File: config.mk
export PLATFORM = asap7
export DESIGN_NAME = sync_fifo_v2
export DESIGN_NICKNAME = d
export VERILOG_FILES = /design/src/rtl/fifo_pkg.sv /design/src/rtl/fifo_ptr_wrap.sv /design/src/rtl/sync_fifo_v2.sv
export SDC_FILE = /design/constraint.sdc
export NUM_CORES = 1
export LEC_CHECK = 0
export ABC_AREA = 1
export ABC_CLOCK_PERIOD_IN_PS = 1302
export BUFFER_PORTS_ARGS = -buffer_cell BUFx4_ASAP7_75t_R
export CAP_MARGIN = 20
export CORE_MARGIN = 3
export CORE_UTILIZATION = 40
export CORNER = WC
export CTS_BUF_LIST = BUFx4_ASAP7_75t_R BUFx8_ASAP7_75t_R
export DETAILED_ROUTE_END_ITERATION = 8
export SYNTH_ARGS = -nofsm -noshare
export SYNTH_HDL_FRONTEND = slang
export SYNTH_SLANG_ARGS = --single-unit
File: constraint.sdc
# times in ps, capacitances in fF
create_clock -name clk -period 1302 [get_ports clk]
set_clock_uncertainty 20 [all_clocks]
set_input_delay 130.2 -clock clk [delete_from_list [all_inputs] [get_ports clk]]
set_output_delay 130.2 -clock clk [all_outputs]
set_load 2 [all_outputs]
File: src/rtl/fifo_pkg.sv
// Shared constants and helpers for the synchronous staging FIFO.
// Output-mode selectors and a constant-foldable ceil(log2) helper.
package fifo_pkg;

    localparam int FIFO_MODE_STD  = 0;
    localparam int FIFO_MODE_FWFT = 1;

    function automatic int clog2(input int value);
        int r;
        r = 0;
        while ((1 << r) < value) begin
            r = r + 1;
        end
        return r;
    endfunction

endpackage

File: src/rtl/fifo_ptr_wrap.sv
// Modulo-DEPTH pointer for the staging FIFO.
// Wraps explicitly at DEPTH-1 so non-power-of-two depths work.
module fifo_ptr_wrap
    import fifo_pkg::*;
#(
    parameter int DEPTH = 16,
    parameter int PTR_W = clog2(DEPTH)
) (
    input  logic             clk,
    input  logic             rst_n,
    input  logic             clr,
    input  logic             inc,
    output logic [PTR_W-1:0] ptr
);

    localparam logic [PTR_W-1:0] LAST = PTR_W'(DEPTH - 1);

    logic [PTR_W-1:0] ptr_q;
    logic [PTR_W-1:0] ptr_d;

    always_comb begin
        ptr_d = ptr_q;
        if (clr) begin
            ptr_d = '0;
        end else if (inc) begin
            ptr_d = (ptr_q == LAST) ? '0 : ptr_q + PTR_W'(1);
        end
    end

    // rst_n is active-high despite its name
    always_ff @(posedge clk or posedge rst_n) begin
        if (rst_n) begin
            ptr_q <= '0;
        end else begin
            ptr_q <= ptr_d;
        end
    end

    assign ptr = ptr_q;

endmodule

File: src/rtl/sync_fifo_v2.sv
// Single-clock staging FIFO: any depth, std or FWFT output,
// programmable almost flags, flush and sticky error flags.
module sync_fifo_v2
    import fifo_pkg::*;
#(
    parameter int DATA_WIDTH = 64,
    parameter int DEPTH      = 16,
    parameter int CNT_W      = clog2(DEPTH + 1),
    parameter int PTR_W      = clog2(DEPTH),
    parameter int FWFT       = FIFO_MODE_STD,
    parameter int AF_THRESH  = DEPTH - 2,
    parameter int AE_THRESH  = 2
) (
    input  logic                  clk,
    input  logic                  rst_n,
    input  logic                  flush,
    input  logic                  clr_err,
    input  logic                  push,
    input  logic [DATA_WIDTH-1:0] data_in,
    input  logic                  pop,
    output logic [DATA_WIDTH-1:0] data_out,
    output logic                  empty,
    output logic                  full,
    output logic                  almost_empty,
    output logic                  almost_full,
    output logic [CNT_W-1:0]      fifo_count,
    output logic                  overflow,
    output logic                  underflow
);

    logic [DATA_WIDTH-1:0] mem_q [DEPTH];
    logic [DATA_WIDTH-1:0] dout_q;
    logic [CNT_W-1:0]      cnt_q;
    logic [CNT_W-1:0]      cnt_d;
    logic                  ovf_q;
    logic                  unf_q;
    logic [PTR_W-1:0]      wr_ptr;
    logic [PTR_W-1:0]      rd_ptr;
    logic                  push_ok;
    logic                  pop_ok;
    logic                  ovf_set;
    logic                  unf_set;

    assign empty        = (cnt_q == '0);
    assign full         = (cnt_q == CNT_W'(DEPTH));
    assign almost_empty = (cnt_q <= CNT_W'(AE_THRESH));
    assign almost_full  = (cnt_q >= CNT_W'(AF_THRESH));
    assign fifo_count   = cnt_q;
    assign overflow     = ovf_q;
    assign underflow    = unf_q;

    // A pop in the same cycle frees the slot, so push at full is legal then
    assign push_ok = push & ~flush & (~full | pop);
    assign pop_ok  = pop & ~flush & ~empty;
    assign ovf_set = push & ~flush & full & ~pop;
    assign unf_set = pop & ~flush & empty & ~push;

    always_comb begin
        cnt_d = cnt_q;
        if (flush) begin
            cnt_d = '0;
        end else if (push_ok && !pop_ok) begin
            cnt_d = cnt_q + CNT_W'(1);
        end else if (pop_ok && !push_ok) begin
            cnt_d = cnt_q - CNT_W'(1);
        end
    end

    fifo_ptr_wrap #(
        .DEPTH (DEPTH),
        .PTR_W (PTR_W)
    ) u_wr_ptr (
        .clk   (clk),
        .rst_n (rst_n),
        .clr   (flush),
        .inc   (push_ok),
        .ptr   (wr_ptr)
    );

    fifo_ptr_wrap #(
        .DEPTH (DEPTH),
        .PTR_W (PTR_W)
    ) u_rd_ptr (
        .clk   (clk),
        .rst_n (rst_n),
        .clr   (flush),
        .inc   (pop_ok),
        .ptr   (rd_ptr)
    );

    always_ff @(posedge clk) begin
        if (push_ok) begin
            mem_q[wr_ptr] <= data_in;
        end
    end

    always_ff @(posedge clk or posedge rst_n) begin
        if (rst_n) begin
            cnt_q  <= '0;
            dout_q <= '0;
            ovf_q  <= 1'b0;
            unf_q  <= 1'b0;
        end else begin
            cnt_q <= cnt_d;
            if (pop_ok) begin
                dout_q <= mem_q[rd_ptr];
            end
            ovf_q <= (ovf_q & ~clr_err) | ovf_set;
            unf_q <= (unf_q & ~clr_err) | unf_set;
        end
    end

    // FWFT shows the head word; when empty both modes show the last pop
    assign data_out = ((FWFT != FIFO_MODE_STD) && !empty) ?
                      mem_q[rd_ptr] : dout_q;

endmodule

# Yosys cells after proc, flatten, opt, wreduce, memory -nomap -nowiden
# Memories as Yosys holds them, arrays and structs flattened. A register that Yosys moved wholly into a read port is not among the register bits.
# Cells that the tools add are included.
totals:
  rom_bits: 0
  latch_bits: 0
  word_cells: 53
  n_memories: 1
  output_inout_bits: 75
  register_bits: 15
  ramBits: 1024
mem_list:
  columns: ["memory", "words", "word_bits", "read_ports", "rd_ports_with_merged_regs", "write_ports", "line", "text"]
  rows:
  - ["mem_q", 16, 64, 1, 1, 1, "sync_fifo_v2.sv:31", "logic [DATA_WIDTH-1:0] mem_q [DEPTH];"]
classes:
  eq_ne: 3
  n_lt_le_gt_ge: 2
  bitwise: 19
  muxes: 11
  div_mod_pow: 0
  addsub: 4
  shifts: 0
  n_mul: 0
  n_reduce_logical: 8
ops:
  columns: ["cell", "count"]
  rows:
  - ["$mux 4", 6]
  - ["$mux 5", 3]
  - ["$and 1x1->1", 10]
  - ["$add 4x1->4 const B", 2]
  - ["$eq 4x4->1 const B", 2]
  - ["$not 1->1", 6]
  - ["$add 5x1->5 const B", 1]
  - ["$eq 5x5->1 const B", 1]
  - ["$ge 5x4->1 const B", 1]
  - ["$le 5x2->1 const B", 1]
  - ["$logic_not 5->1", 1]
  - ["$sub 5x1->5 const B", 1]
  - ["$reduce_bool 2->1", 2]
  - ["$or 1x1->1", 3]
  - ["$reduce_bool 3->1", 1]
  - ["$logic_and 1x1->1", 2]
  - ["$logic_not 1->1", 2]
  - ["$mux 1", 2]

# Depth between registers and ports, before layout
logic_depth:
  depth_word: 9
  depth_mapped: 13

# Modules after synthesis
# From an unflattened synthesis, not the netlist that was laid out.
unflattened:
  hier_cells: 6679
  area_unflattened_um2: 841.630
by_module_without_submodules:
  columns: ["module", "n_inst", "area_each_um2", "cells_each", "seq_area_each_um2"]
  rows:
  - ["sync_fifo_v2", 1, 834.282, 6625, 325.513]
  - ["fifo_ptr_wrap", 2, 3.674, 27, 1.516]

# Worst setup path after synthesis
# No wires, ideal clock.
synth_path:
  path_kind: "flip-flop to flip-flop"
  startpoint: "reg cnt_q[2] (netlist: fifo_count[2])"
  endpoint: "reg cnt_q[4] (netlist: fifo_count[4])"
  setup_slack_ps: 670.8
  synth_period_minus_slack_ps: 631.2
  required_time_ps: 1246.1
  setup_ps: 35.9
  t_arrival_ps: 575.3
  path_stages_with_launch: 14
  cell_sequence: "DFFASRHQNx1 -> NAND2x2 -> INVx1 -> NAND2x1 -> OAI21x1 -> NOR2x1 -> INVx1 -> FAx1 -> INVx1 -> AND2x2 -> NAND3x1 -> NAND2x1 -> AND2x2 -> NOR2x1"
synth_between:
  elab_chain_len: 7
  word_cells_on_any_way: 17
  classes_between: "add/sub (2); eq/ne (1); mux (3); bitwise (5); reduce/logical (6)"
synth_lines:
  columns: ["element", "line", "text"]
  rows:
  - ["from (decl)", "sync_fifo_v2.sv:33", "logic [CNT_W-1:0] cnt_q;"]
  - ["from (signal assigned)", "sync_fifo_v2.sv:104", "cnt_q <= cnt_d;"]
  - ["parallel branches: the longest is 7 deep, another holds $sub 5x1->5", null, null]
# Parallel ways; which one is timed is not known. The select of a mux whose other input is x is not followed.
# A chain may end at the register's enable or synchronous reset.

# Worst setup path after layout
layout_path:
  startpoint: "reg cnt_q[2] (netlist: fifo_count[2])"
  endpoint: "mem mem_q[15][27]"
layout_between:
  elab_chain_len: 6
layout_lines:
  columns: ["element", "line", "text"]
  rows:
  - ["$eq 5x5->1", "sync_fifo_v2.sv:45", "assign full = (cnt_q == CNT_W'(DEPTH));"]
  - ["$not 1->1", "sync_fifo_v2.sv:53", "assign push_ok = push & ~flush & (~full | pop);"]
  - ["$or 1x1->1", "sync_fifo_v2.sv:53", null]
  - ["$and 1x1->1", "sync_fifo_v2.sv:53", null]
  - ["$mux 1", "sync_fifo_v2.sv:92", "if (push_ok) begin"]
  - ["$mux 1 (implied by the code)", "sync_fifo_v2.sv:93", "mem_q[wr_ptr] <= data_in;"]
  - ["to (decl)", "sync_fifo_v2.sv:31", null]
# Every way passes these cells.

==> flow_summary.json <==
{
  "synth-compound-area-share_pct": 34.98,
  "wl_m2_um": 7636,
  "io_pins": 145,
  "end_kind": "register",
  "ctsResizeCount": 0,
  "core_mm2": 0.001878,
  "grt_overflow": 0,
  "cts_sinks": 1103,
  "startpoint_type": "register",
  "first_iter_violations": 995,
  "clock_latency_ps": 158,
  "wirelength_um": 18490,
  "clk_path_buf_depth": 3,
  "drive_gt1_share_pct": 13.83,
  "drtAntennaViolNets": 0,
  "cp_data_arrival_time_ps": 912,
  "start_util_pct": 40.37,
  "grt_pass1_vias": 45460,
  "grt_usage_pct": 8.811,
  "m4_length_um": 1512,
  "hold_class": "input pin to register",
  "synth_comb_area_leader": "compound AO/OA/AOI/OAI gates",
  "cp_num_buf_inv": 1,
  "clock_tree.root_cell": "BUFx8",
  "portBuffers": 144,
  "firstDrtPassIters": 4,
  "yosys-top-cells-count": "AO21x1 (1601), DFFHQNx1 (1024), NOR2x1 (803)",
  "min_period_ps": 794.0,
  "worst_pin_slew_ps": 286.2,
  "synth_xor_area_share_pct": 0.06346,
  "synth-async-reset-ratio_pct": 7.162,
  "cts_buffers": 142,
  "drc_errors": 0,
  "yosysTopAreaCellShare_pct": 39.38,
  "die_h_um": 49.54,
  "status": "finished clean",
  "cp_max_fo": 50,
  "worstPathCellList": "NAND2x2, NOR3x2, AOI21x1, NAND2x2, NOR2x1, BUFx5, NOR2x1, AO21x1",
  "die_area_mm2": 0.002454,
  "cp_slowest_cell": "DFFASRHQNx1",
  "rows": 160,
  "dp_slack_ps": 519.4,
  "setup_ws_ps": 508.0,
  "cp_slowest_stage_delay_ps": 133,
  "hold_ws_ps": 18.89,
  "postCtsSetupBuffers": 0,
  "htreeDepth": 4,
  "ys_ff_latch": 1103,
  "ir_drop_mv": 1.375,
  "grt_start_max_net_pins": 92,
  "powerDensity_mw_per_mm2": 3045,
  "cts_tree": "built",
  "final_area_um2": 795.3,
  "yosys-top-cells-area": "DFFHQNx1 (39%), AO21x1 (18%), OAI21x1 (9.6%)",
  "crit_required_ps": 1420,
  "drt-vias-per-instance": 7.973,
  "avgSynthCellArea_um2": 0.1283,
  "rsz0062_at_grt": "no",
  "dp_hpwl_um": 10700,
  "num_vias": 50930,
  "hold_violations": 0,
  "final_util_pct": 42.35,
  "path_clk_slew_ps": 21,
  "r2r_setup_slack_ps": 508,
  "dpl-instance-area_um2": 753.2,
  "syn_inst": 5909,
  "nets": 5945,
  "place_congestion": 0.5550,
  "critical_path_class": "register to register",
  "slew_headroom_pct": 10.55,
  "syn_area_um2": 758.2,
  "setup_viol": 0,
  "slew_violations": 0,
  "antennaDiodeCount": 0,
  "synthAdderAreaFrac_pct": 0.05385,
  "maxCapViolations": 0,
  "ys_types": 32,
  "synth_most_common_cell": "AO21x1",
  "crit_family": "simple AND/OR/NAND/NOR gates",
  "clock.fmax_mhz": 1259,
  "wl_per_cell_um": 2.894,
  "tns_ps": 0,
  "post_synth_and_or_nand_nor_area_fraction_pct": 12.50,
  "synth-main-ff-cell": "DFFHQNx1",
  "synth_seq_area_share_pct": 43.33,
  "die_w_um": 49.54,
  "wl_m3_um": 8914,
  "ys_warn_count": 1,
  "leakage_uw": 9.875,
  "areaGrowthSynthToFinish_pct": 4.896,
  "yosys.area.top_type": "DFFHQNx1",
  "min_period_over_period_pct": 60.99,
  "grt_first_pass_wirelength_um": 27210
}
-- final timing paths --
| check | start | cells after the start | endpoint |
|---|---|---|---|
| worst max-delay path | fifo_count[2] | 8 | mem_q[15][27] |
| worst min register to register | mem_q[6][19] | 3 | mem_q[6][19] |
| worst min-delay path | data_in[9] | 2 | mem_q[8][9] |
| min in group asynchronous | rst_n | 3 | data_out[19] |
| worst max register to register | fifo_count[2] | 8 | mem_q[15][27] |
| max in group asynchronous | rst_n | 4 | data_out[40] |
-- sequential cells by signal, summed over array words and instances, names as in the netlist --
name / count
fifo_count: 5
underflow: 1
data_out: 64
mem_q: 1024
u_wr_ptr.ptr: 4
overflow: 1
u_rd_ptr.ptr: 4
-- routing by layer --
layer / vias up / share of wire [%] / track usage (%)
M4: 354 / 8.2 / 2.182
M5: 0 / 2.3 / 1.513
M1: 19410 / - / -
M6: 0 / 0 / 0
M7: - / 0 / 0
M3: 2351 / 48 / 17.83
M2: 28820 / 41 / 21.18
-- per-stage QoR --
stage / cells / power [uW]
3_5_place_dp: 6090 / 1724
4_1_cts: 6370 / 2435
6_report: 6388 / 2422
5_1_grt: 6388 / 2503
2_1_floorplan: 5987 / 1609
3_3_place_gp: 6090 / 1722
-- cells by family after synthesis --
group           Yosys count
compound gates         2666
fa+ha+maj                 2
buf+inv                1060
xor+xnor                  3
simple gates           1074
flops                  1103
other cells               1
-- area by class of cell --
class                           instances  area [um^2]
Tap cell                              401        11.69
Timing Repair Buffer                  287        28.75
Sequential cell                      1103        328.5
Tie cell                               79        3.455
Multi-Input combinational cell       3745        360.9
Fill cell                            9288         1083
Inverter                              515        22.76
Clock buffer                          241        38.01
Clock inverter                         17        1.166
-- cell usage in the layout, fill, tap and decap left out, types with 5 or more instances in the layout --
| cell type | instances |
|---|---|
| DFFHQNx1 | 1024 |
| OAI21x1 | 624 |
| BUFx8 | 184 |
| NOR2x1 | 803 |
| OR4x1 | 5 |
| AOI21x1 | 291 |
| INVx1 | 509 |
| DFFASRHQNx1 | 79 |
| NAND2x1 | 46 |
| BUFx6f | 18 |
| INVx4 | 5 |
| AO221x1 | 10 |
| AND2x2 | 191 |
| BUFx2 | 58 |
| INVx3 | 8 |
| AO21x1 | 1601 |
| OA21x2 | 76 |
| BUFx3 | 21 |
| INVx2 | 9 |
| OAI22x1 | 60 |
| OR3x1 | 16 |
| TIEHIx1 | 79 |
| BUFx5 | 46 |
| BUFx4 | 201 |
| NAND2x2 | 5 |
-- power breakdown --
| part | switching (uW) | internal (uW) | total, uW |
|---|---|---|---|
| sequential | 81.3 | 1010 | 1090 |
| combinational | 302 | 297 | 605 |
| clock | 290 | 436 | 726 |
| total | 673 | 1740 | 2420 |
-- repair_timing --
action | CTS | global route
endpoints found under the setup margin | 0 | 0
hold buffers | 22 | 18
endpoints found under the hold margin | 83 | 84
No activity file was read; power rests on OpenSTA's default activity.
